===== config.mk =====
export PLATFORM = asap7
export DESIGN_NAME = regfile_writeback_flat
export DESIGN_NICKNAME = d
export VERILOG_FILES = /design/src/rtl/regfile_writeback_if.sv /design/src/rtl/regfile_writeback.sv /design/src/flat_wrapper.sv
export SDC_FILE = /design/constraint.sdc
export NUM_CORES = 1
export LEC_CHECK = 0
export ABC_AREA = 0
export BUFFER_PORTS_ARGS = -buffer_cell BUFx4_ASAP7_75t_R
export CAP_MARGIN = 20
export CELL_PAD_IN_SITES_DETAIL_PLACEMENT = 1
export CELL_PAD_IN_SITES_GLOBAL_PLACEMENT = 1
export CORE_MARGIN = 2
export CORE_UTILIZATION = 30
export CORNER = WC
export DETAILED_ROUTE_END_ITERATION = 12
export PLACE_DENSITY_LB_ADDON = 0.1
export SLEW_MARGIN = 20
export SYNTH_ARGS = -nofsm -noshare
export SYNTH_HDL_FRONTEND = slang
export SYNTH_SLANG_ARGS = --single-unit

===== constraint.sdc =====
# times in ps, capacitances in fF
create_clock -name clk -period 470 [get_ports clk]
set_clock_uncertainty 15 [all_clocks]
set_input_delay 47 -clock clk [delete_from_list [all_inputs] [get_ports clk]]
set_output_delay 47 -clock clk [all_outputs]
set_load 3 [all_outputs]

===== src/rtl/regfile_writeback_if.sv =====
// Write-back bundle between the issue/execute side and the write-back arbiter.
//
// Handshake semantics (port B only): a transfer happens on every rising clock
// edge where b_valid_i and b_ready_o are both 1. b_ready_o depends only on
// registered state, never on b_valid_i. Once b_valid_i is raised, the source
// holds b_sel_i/b_data_i stable until the transfer edge. Port A has no ready.
// Instead, the source must keep a_valid_i low while a_stall_o is 1. Any A
// request made during a stall is ignored.
//
// Signals:
//   a_valid_i/a_sel_i/a_data_i             port A request (ALU result)
//   b_valid_i/b_ready_o/b_sel_i/b_data_i   port B handshake (long-latency results)
//   a_stall_o                              port A back-pressure
//   pending_o                              per-register queued-write bitmap
//   wb_en_o/wb_sel_o/wb_data_o             register file write port
// Modports: master = producer / register-file side, slave = arbiter.
interface regfile_writeback_if #(
  parameter int NREGS = 36
);
  logic             a_valid_i;
  logic [5:0]       a_sel_i;
  logic [31:0]      a_data_i;
  logic             b_valid_i;
  logic             b_ready_o;
  logic [5:0]       b_sel_i;
  logic [31:0]      b_data_i;
  logic             a_stall_o;
  logic [NREGS-1:0] pending_o;
  logic             wb_en_o;
  logic [5:0]       wb_sel_o;
  logic [31:0]      wb_data_o;

  modport master (
    output a_valid_i, a_sel_i, a_data_i, b_valid_i, b_sel_i, b_data_i,
    input  b_ready_o, a_stall_o, pending_o, wb_en_o, wb_sel_o, wb_data_o
  );

  modport slave (
    input  a_valid_i, a_sel_i, a_data_i, b_valid_i, b_sel_i, b_data_i,
    output b_ready_o, a_stall_o, pending_o, wb_en_o, wb_sel_o, wb_data_o
  );
endinterface


===== src/rtl/regfile_writeback.sv =====
// Write-back arbiter in front of the register file's single write port.
// Port A is the in-order ALU result and has the highest priority.
// Port B carries long-latency results through a DEPTH-entry FIFO.
// pending_o flags every register that has a write queued or sitting in the
// output register, so the issue stage can stall on hazards.
// A starvation counter raises a_stall_o for one cycle after B has lost
// STARVE_LIMIT consecutive cycles to A.
//
// Ports:
//   clk        clock, all state updates on the rising edge
//   reset_n_i  asynchronous active-low reset
//   bus        regfile_writeback_if.slave (A/B requests, stall, pending, wb)
module regfile_writeback #(
  parameter int DEPTH        = 4,
  parameter int NREGS        = 36,
  parameter int STARVE_LIMIT = 8
) (
  input logic                clk,
  input logic                reset_n_i,
  regfile_writeback_if.slave bus
);
  localparam int AW = $clog2(DEPTH);
  localparam int PW = AW + 1;
  localparam int SW = $clog2(STARVE_LIMIT + 1);

  // FIFO storage has no reset. Entries are only meaningful between the pointers.
  logic [5:0]  sel_mem_q  [DEPTH];
  logic [31:0] data_mem_q [DEPTH];

  logic [PW-1:0] wr_ptr_q, wr_ptr_d, rd_ptr_q, rd_ptr_d;
  logic [PW-1:0] fill_cnt;
  logic [SW-1:0] starve_q, starve_d;
  logic          stall_q;
  logic          wb_en_q, wb_en_d;
  logic [5:0]    wb_sel_q, wb_sel_d;
  logic [31:0]   wb_data_q, wb_data_d;

  logic full, empty, a_win, pop, push;
  logic [AW-1:0]    offs;
  logic [NREGS-1:0] pending_c;

  // Extra pointer MSB distinguishes full from empty when the low bits match.
  assign full     = (wr_ptr_q[AW] != rd_ptr_q[AW]) &&
                    (wr_ptr_q[AW-1:0] == rd_ptr_q[AW-1:0]);
  assign empty    = (wr_ptr_q == rd_ptr_q);
  assign fill_cnt = wr_ptr_q - rd_ptr_q;

  // A write to x0 from either port is dropped. It never blocks the other port.
  assign a_win = !stall_q && bus.a_valid_i && (bus.a_sel_i != 6'd0);
  assign pop   = !a_win && !empty;
  assign push  = bus.b_valid_i && !full && (bus.b_sel_i != 6'd0);

  always_comb begin
    wr_ptr_d  = wr_ptr_q + PW'(push);
    rd_ptr_d  = rd_ptr_q + PW'(pop);
    starve_d  = starve_q;
    wb_en_d   = 1'b0;
    wb_sel_d  = wb_sel_q;
    wb_data_d = wb_data_q;
    if (pop) begin
      starve_d = '0;
    end else if (!empty && a_win && (starve_q < SW'(STARVE_LIMIT))) begin
      starve_d = starve_q + SW'(1);
    end
    if (a_win) begin
      wb_en_d   = 1'b1;
      wb_sel_d  = bus.a_sel_i;
      wb_data_d = bus.a_data_i;
    end else if (pop) begin
      wb_en_d   = 1'b1;
      wb_sel_d  = sel_mem_q[rd_ptr_q[AW-1:0]];
      wb_data_d = data_mem_q[rd_ptr_q[AW-1:0]];
    end
  end

  always_ff @(posedge clk or negedge reset_n_i) begin
    if (!reset_n_i) begin
      wr_ptr_q  <= '0;
      rd_ptr_q  <= '0;
      starve_q  <= '0;
      stall_q   <= 1'b0;
      wb_en_q   <= 1'b0;
      wb_sel_q  <= '0;
      wb_data_q <= '0;
    end else begin
      wr_ptr_q  <= wr_ptr_d;
      rd_ptr_q  <= rd_ptr_d;
      starve_q  <= starve_d;
      stall_q   <= (starve_d == SW'(STARVE_LIMIT));
      wb_en_q   <= wb_en_d;
      wb_sel_q  <= wb_sel_d;
      wb_data_q <= wb_data_d;
    end
  end

  always_ff @(posedge clk) begin
    if (push) begin
      sel_mem_q[wr_ptr_q[AW-1:0]]  <= bus.b_sel_i;
      data_mem_q[wr_ptr_q[AW-1:0]] <= bus.b_data_i;
    end
  end

  // An entry is live when its distance from the read pointer is below the
  // fill count. Duplicate writes to the same register simply OR together.
  always_comb begin
    pending_c = '0;
    offs      = '0;
    for (int i = 0; i < DEPTH; i++) begin
      offs = AW'(i) - rd_ptr_q[AW-1:0];
      if ({1'b0, offs} < fill_cnt) begin
        for (int r = 0; r < NREGS; r++) begin
          if (sel_mem_q[i] == 6'(r)) pending_c[r] = 1'b1;
        end
      end
    end
    if (wb_en_q) begin
      for (int r = 0; r < NREGS; r++) begin
        if (wb_sel_q == 6'(r)) pending_c[r] = 1'b1;
      end
    end
  end

  assign bus.b_ready_o = !full;
  assign bus.a_stall_o = stall_q;
  assign bus.pending_o = pending_c;
  assign bus.wb_en_o   = wb_en_q;
  assign bus.wb_sel_o  = wb_sel_q;
  assign bus.wb_data_o = wb_data_q;
endmodule


===== src/flat_wrapper.sv =====
// flat-port wrapper written by rule: the top's interface ports become plain ports
module regfile_writeback_flat 
#(
  parameter int DEPTH        = 4,
  parameter int NREGS        = 36,
  parameter int STARVE_LIMIT = 8
)
  (clk, reset_n_i, bus_a_valid_i, bus_a_sel_i, bus_a_data_i, bus_b_valid_i, bus_b_sel_i, bus_b_data_i, bus_b_ready_o, bus_a_stall_o, bus_pending_o, bus_wb_en_o, bus_wb_sel_o, bus_wb_data_o);
  regfile_writeback_if #(.NREGS(NREGS)) bus_i ();
  input logic clk;
  input logic reset_n_i;
  input wire logic [$bits(bus_i.a_valid_i)-1:0] bus_a_valid_i;
  input wire logic [$bits(bus_i.a_sel_i)-1:0] bus_a_sel_i;
  input wire logic [$bits(bus_i.a_data_i)-1:0] bus_a_data_i;
  input wire logic [$bits(bus_i.b_valid_i)-1:0] bus_b_valid_i;
  input wire logic [$bits(bus_i.b_sel_i)-1:0] bus_b_sel_i;
  input wire logic [$bits(bus_i.b_data_i)-1:0] bus_b_data_i;
  output wire logic [$bits(bus_i.b_ready_o)-1:0] bus_b_ready_o;
  output wire logic [$bits(bus_i.a_stall_o)-1:0] bus_a_stall_o;
  output wire logic [$bits(bus_i.pending_o)-1:0] bus_pending_o;
  output wire logic [$bits(bus_i.wb_en_o)-1:0] bus_wb_en_o;
  output wire logic [$bits(bus_i.wb_sel_o)-1:0] bus_wb_sel_o;
  output wire logic [$bits(bus_i.wb_data_o)-1:0] bus_wb_data_o;
  assign bus_i.a_valid_i = bus_a_valid_i;
  assign bus_i.a_sel_i = bus_a_sel_i;
  assign bus_i.a_data_i = bus_a_data_i;
  assign bus_i.b_valid_i = bus_b_valid_i;
  assign bus_i.b_sel_i = bus_b_sel_i;
  assign bus_i.b_data_i = bus_b_data_i;
  assign bus_b_ready_o = bus_i.b_ready_o;
  assign bus_a_stall_o = bus_i.a_stall_o;
  assign bus_pending_o = bus_i.pending_o;
  assign bus_wb_en_o = bus_i.wb_en_o;
  assign bus_wb_sel_o = bus_i.wb_sel_o;
  assign bus_wb_data_o = bus_i.wb_data_o;
  regfile_writeback #(.DEPTH(DEPTH), .NREGS(NREGS), .STARVE_LIMIT(STARVE_LIMIT)) u_core (.clk(clk), .reset_n_i(reset_n_i), .bus(bus_i));
endmodule

---- Word-level counts from Yosys, hierarchy flattened ----
Memories as Yosys holds them, arrays and structs flattened.
Cells that the tools add are included.
operators by class
  muxes and demuxes ....................... 195
  bitwise operators ....................... 0
  reductions and logical operators ........ 20
  order comparisons ....................... 5
  add/sub/neg operators ................... 8
  $mul .................................... 0
  equal/unequal tests ..................... 179
  div/mod/pow operators ................... 0
  shifts and indexed selects .............. 0
operators by type and width
  cell                   number
  $eq A6 B5 Y1 const B   80
  $eq A6 B4 Y1 const B   40
  $mux W1                184
  $mux W36               5
  $eq A6 B3 Y1 const B   20
  $eq A6 B6 Y1 const B   20
  $mux W32               2
  $eq A6 B2 Y1 const B   10
  $eq A6 B1 Y1 const B   5
  $logic_not A6 Y1       5
  $lt A2 B3 Y1           4
  $mux W6                2
  $reduce_bool A6 Y1     2
  $logic_and A1 B1 Y1    8
  $mux W4                2
  $add A3 B1 Y3          2
  $add A4 B1 Y4 const B  1
  $eq A4 B4 Y1 const B   1
  $logic_not A1 Y1       4
  $lt A4 B4 Y1 const B   1
  $sub A1 B2 Y2 const A  2
  $sub A2 B2 Y2 const A  2
  $eq A3 B3 Y1           1
  $sub A3 B3 Y3          1
  3 further kinds        3
storage, ports and cells
  bits in registers ....................... 50
  RAM bits ................................ 152
  output and inout bits ................... 77
  bits in latches ......................... 0
  memories ................................ 2
  word-level logic and storage cells ...... 416
  input port bits ......................... 80
  bits in read-only memories .............. 0
memories
  memory             words  bits a word  rd ports  clocked after memory_dff  wr ports  line                     text
  u_core.data_mem_q  4      32           1         0                         1         regfile_writeback.sv:28  logic [31:0] data_mem_q [DEPTH];
  u_core.sel_mem_q   4      6            5         0                         1         regfile_writeback.sv:27  logic [5:0] sel_mem_q [DEPTH];

---- Depth between registers and ports, before layout ----
  depth in word-level cells ............... 11
  mapped depth ............................ 9
  mapped depth without buffers ............ 6

---- Worst setup path after synthesis ----
OpenSTA, ideal clock, no wires.
  kind .................................... reg-to-output
  start point ............................. register u_core.rd_ptr_q[1]
  end point ............................... output bus_pending_o[21]
  required time ........................... 408.0 ps
  path slack .............................. -45.1 ps
  path buffers ............................ 0
  stages on the path, launching flop included .. 7
  arrival ................................. 453.1 ps
  cells stage by stage .................... DFFASRHQNx1 XNOR2x2 OA211x2 AOI21x1 AND5x1 AO221x1 AO221x2
between the ends
  cells in the longest elaborated chain, start to end .. 11
  elaborated cells between the ends (all ways) .. 18
  classes of those cells .................. add/sub: 5; order compare: 4; mux: 9
ends and longest elaborated chain
  item                                            line                                               text
  start, declared                                 regfile_writeback.sv:30                            logic [PW-1:0] wr_ptr_q, wr_ptr_d, rd_ptr_q, rd_ptr_d;
  start signal, assigned                          regfile_writeback.sv:87                            rd_ptr_q <= rd_ptr_d;
  $sub A3 B3 Y3 or $sub A1 B2 Y2 (tied branches)  regfile_writeback.sv:46, regfile_writeback.sv:109
  $lt A2 B3 Y1                                    regfile_writeback.sv:110                           if ({1'b0, offs} < fill_cnt) begin
  $mux W36                                        regfile_writeback.sv:110
  $mux W1                                         regfile_writeback.sv:112                           if (sel_mem_q[i] == 6'(r)) pending_c[r] = 1'b1;
  $mux W36                                        regfile_writeback.sv:110
  $mux W1                                         regfile_writeback.sv:112
  $mux W36                                        regfile_writeback.sv:110
  $mux W1                                         regfile_writeback.sv:112
  $mux W36 *                                      regfile_writeback.sv:110
  $mux W1                                         regfile_writeback.sv:118                           if (wb_sel_q == 6'(r)) pending_c[r] = 1'b1;
  $mux W36 *                                      regfile_writeback.sv:116                           if (wb_en_q) begin
  end, declared                                   flat_wrapper.sv:20                                 output wire logic [$bits(bus_i.pending_o)-1:0] bus_pending_o;
Every way passes the cells marked *; elsewhere a longest branch is shown, timed or not.

---- Worst setup path after layout ----
  start point ............................. register u_core.rd_ptr_q[1]
  end point ............................... output bus_pending_o[20]
The elaborated chain is that of the path after synthesis.

==> results.sh <==
export IMPL_status="finished, violations left"
export IMPL_violations="setup timing"
export IMPL_drt_iter0_drc=386
export IMPL_max_cap_viol_count=0
export IMPL_cts_tree="done"
export IMPL_slowest_delay_ps=108
export IMPL_switching_power_mw=1.33
export IMPL_dr_total_vias=13900
export IMPL_ant_nets=0
export IMPL_cp_start_kind="flop"
export IMPL_crit_top_cell="BUFx6f"
export IMPL_r2r_start="u_core.wr_ptr_q[1]"
export IMPL_wire_per_inst_um=2.83
export IMPL_grt_pass1_wl_um=7400
export IMPL_clkTransAtPathRegs_ps=24
export IMPL_netSwitchingFraction_pct=38.5
export IMPL_slew_headroom_pct=33.7
export IMPL_hold_class="input port to flop"
export IMPL_synthCells=1249
export IMPL_dp_slack_ps=-79.0
export IMPL_drt_pass1_iter_count=4
export IMPL_timing_fmax_mhz=1500
export IMPL_placed_area_um2=184
export IMPL_crit_arrival_ps=606
export IMPL_dp_hpwl_um=3430
export IMPL_yosys_warnings=1
export IMPL_dieArea_um2=732
export IMPL_grt_max_degree=54
export IMPL_fin_crit_sh_pct=142
export IMPL_final_cell_area_um2=227
export IMPL_grt_ovfl_total=0
export IMPL_die_w_um=27.1
export IMPL_chipHeight_um=27.1
export IMPL_crit_fanout=6
export IMPL_synth_seq_cells=202
export IMPL_crit_path_top_delay_cell="DFFASRHQNx1"
export IMPL_n_antenna_cell=0
export IMPL_hold_path_depth=4
export IMPL_ff2ff_path_depth=9
export IMPL_port_buffers=156
export IMPL_synth_area_leaders="DFFHQNx1, DFFASRHQNx1, AO21x1"
export IMPL_area_growth_syn_to_layout_pct=42.2
export IMPL_worst_slack_ps=-198
export IMPL_clockPowerShare_pct=9.6
export IMPL_finalHoldViolations=0
export IMPL_clk_path_buf_depth=3
export IMPL_place_congestion=0.591
export IMPL_cts_root_buf="BUFx8"
export IMPL_nFillCells=3229
export IMPL_netlist_area_um2=159
export IMPL_intPower_mw=2.11
export IMPL_cts_buffers_inserted=15
export IMPL_synth_top_cell_area_share_pct=27.8
export IMPL_r2r_slack_ps=-49
export IMPL_endpoint_kind="output port"
export IMPL_routed_via_density=7.34
export IMPL_grt_pass1_vias=12700
export IMPL_setup_viol=221
export IMPL_drive_above_1_share_pct=51.1
export IMPL_comb_power_share_pct=62.0
export IMPL_fp_coreArea_um2=521
export IMPL_drt_wl_total_um=5350
export IMPL_finalMaxSlewViolations=0
export IMPL_p_leak_nw=3100
export IMPL_nNetsFinal=1793
export IMPL_rsz0062_at_grt="yes"
export IMPL_max_vdd_ir_drop_uv=3730
export IMPL_clkSinkCount=202
export IMPL_worst_pin_slew_ps=212
export IMPL_hold_slack_ps=5.31
export IMPL_power_density_nw_per_um2=15200
export IMPL_endpoint="bus_pending_o[20]"
export IMPL_p_seq_share_pct=28.4
export IMPL_drc=0
export IMPL_start_util_pct=30.6
export IMPL_crit_type="flop to output port"
export IMPL_final_cell_mix="BUFx2, AO21x1, DFFHQNx1"
export IMPL_utilization_pct=43.6
export IMPL_cts_htree_levels=1
export IMPL_grt_total_usage_pct=7.93
export IMPL_layout_commonest_cell="BUFx2"
export IMPL_clkLatencyLatePin_ps=122
export IMPL_yosysSeqAreaShare_pct=39.7
export IMPL_io_pins=157
export IMPL_period_needed_ps=668
export IMPL_startpoint="u_core.rd_ptr_q[1]"
export IMPL_finalPower_mw=3.44
export IMPL_cp_cell_sequence="INVx2, OA211x2, BUFx6f, OA31x2, AND3x4, AO222x2, AO221x2, BUFx6f"
export IMPL_cp_required_ps=408
export IMPL_r2r_end="u_core.data_mem_q[3][2]"
export IMPL_syn_area_per_cell_um2=0.128
export IMPL_rows=84
export IMPL_synth_cell_types=37
export IMPL_yosysTopAreaCell="DFFHQNx1"
[how the worst min path moves through the flow]
stage	startpoint	end	slack (ps)
5_1_grt	bus_a_data_i[5]	u_core.bus.wb_data_o[5]	-0.9
3_5_place_dp	bus_a_data_i[29]	u_core.bus.wb_data_o[29]	81
6_report	bus_a_data_i[5]	u_core.bus.wb_data_o[5]	5
2_1_floorplan	reset_n_i	u_core.bus.a_stall_o	4
4_1_cts	bus_a_data_i[26]	u_core.bus.wb_data_o[26]	0.07
3_3_place_gp	bus_a_data_i[21]	u_core.bus.wb_data_o[21]	80
[synth_stat cells]
| cell | instances |
|---|---|
| TIEHIx1 | 1 |
| AO222x2 | 30 |
| INVx2 | 2 |
| OA21x2 | 7 |
| XOR2x2 | 2 |
| DFFASRHQNx1 | 50 |
| AND4x1 | 21 |
| AND5x1 | 9 |
| INVx1 | 132 |
| BUFx4f | 2 |
| AOI21x1 | 2 |
| NAND3x1 | 1 |
| BUFx6f | 9 |
| OR4x1 | 4 |
| AO32x1 | 3 |
| BUFx2 | 59 |
| AO33x2 | 3 |
| DFFHQNx1 | 152 |
| XNOR2x1 | 1 |
| AND2x2 | 28 |
| AO221x2 | 16 |
| XNOR2x2 | 5 |
| OR3x1 | 44 |
| AND3x1 | 48 |
| MAJx2 | 1 |
| NOR2x1 | 165 |
| OA211x2 | 113 |
| OA31x2 | 2 |
| OR3x2 | 1 |
| BUFx3 | 26 |
| AND3x2 | 1 |
| NAND2x1 | 86 |
| AO21x2 | 1 |
| AO221x1 | 26 |
| AO21x1 | 193 |
| AND4x2 | 2 |
| OR2x2 | 1 |
[metal layers]
layer | share of wire [%] | wire, µm | GRT usage [%] | vias to the layer above
M1 | - | - | - | 5277
M2 | 43 | 2300 | 19.2 | 7813
M3 | 47 | 2500 | 15.5 | 652
M4 | 7.3 | 392 | 2.03 | 135
M5 | 3.0 | 163 | 1.78 | 0
M6 | 0 | 0 | 0 | 0
M7 | 0 | 0 | 0 | -
[area by class of cell]
cell class	instances	area [µm²]	share of cell area (%)
Clock inverter	7	1.12	0.495
Multi-Input combinational cell	816	91.2	40.2
Tap cell	168	4.90	2.16
Sequential cell	202	63.3	27.9
Tie cell	50	2.19	0.965
Timing Repair Buffer	494	53.4	23.5
Clock buffer	19	4.75	2.10
Inverter	134	5.89	2.60
[worst max-delay path: cells and delay by family, from the launching register on]
family | cells | cell delay (ps)
compound gates | 4 | 233
flops | 1 | 108
buf+inv | 3 | 90
simple gates | 1 | 51
[logic make-up (layout without fill, tap and decap cells)]
logic type / count (synthesis) / count (layout) / synth area share (%)
flops: 202 / 202 / 39.7
simple gates: 411 / 411 / 23.0
other cells: 1 / 50 / 0.0274
xor+xnor: 8 / 8 / 0.814
buf+inv: 230 / 654 / 8.79
compound gates: 396 / 396 / 27.6
fa+ha+maj: 1 / 1 / 0.0823
[per-stage QoR]
stage,instances,TNS (ps)
finish,1890,-11982
global route,1890,-14771
CTS,1847,-9454
detailed placement,1629,-6236
global placement,1629,-5767
floorplan,1298,-1210
[flip-flops by register name, indices dropped and copies added (netlist names)]
register              flops
u_core.data_mem_q       128
u_core.bus.a_stall_o      1
u_core.bus.wb_sel_o       6
u_core.wr_ptr_q           3
u_core.rd_ptr_q           3
u_core.bus.wb_en_o        1
u_core.sel_mem_q         24
u_core.starve_q           4
u_core.bus.wb_data_o     32
[power groups by stage]
stage                     combinational (mW)  sequential (mW)  clock, mW
final                                   2.14            0.976      0.331
after global routing                    2.23            0.991      0.349
after CTS                               1.92            0.941      0.337
after detailed placement                1.76            0.951          0
after global placement                  1.76            0.949          0
after floorplan                         1.36            0.913          0
[repair_timing]
action,CTS,global route
hold endpoints to repair,242,0
gates cloned,7,28
hold buffers,171,0
setup buffers,14,19
pin swaps,26,27
endpoints found under the setup margin,228,224
Power figures use the tool's default switching activity.
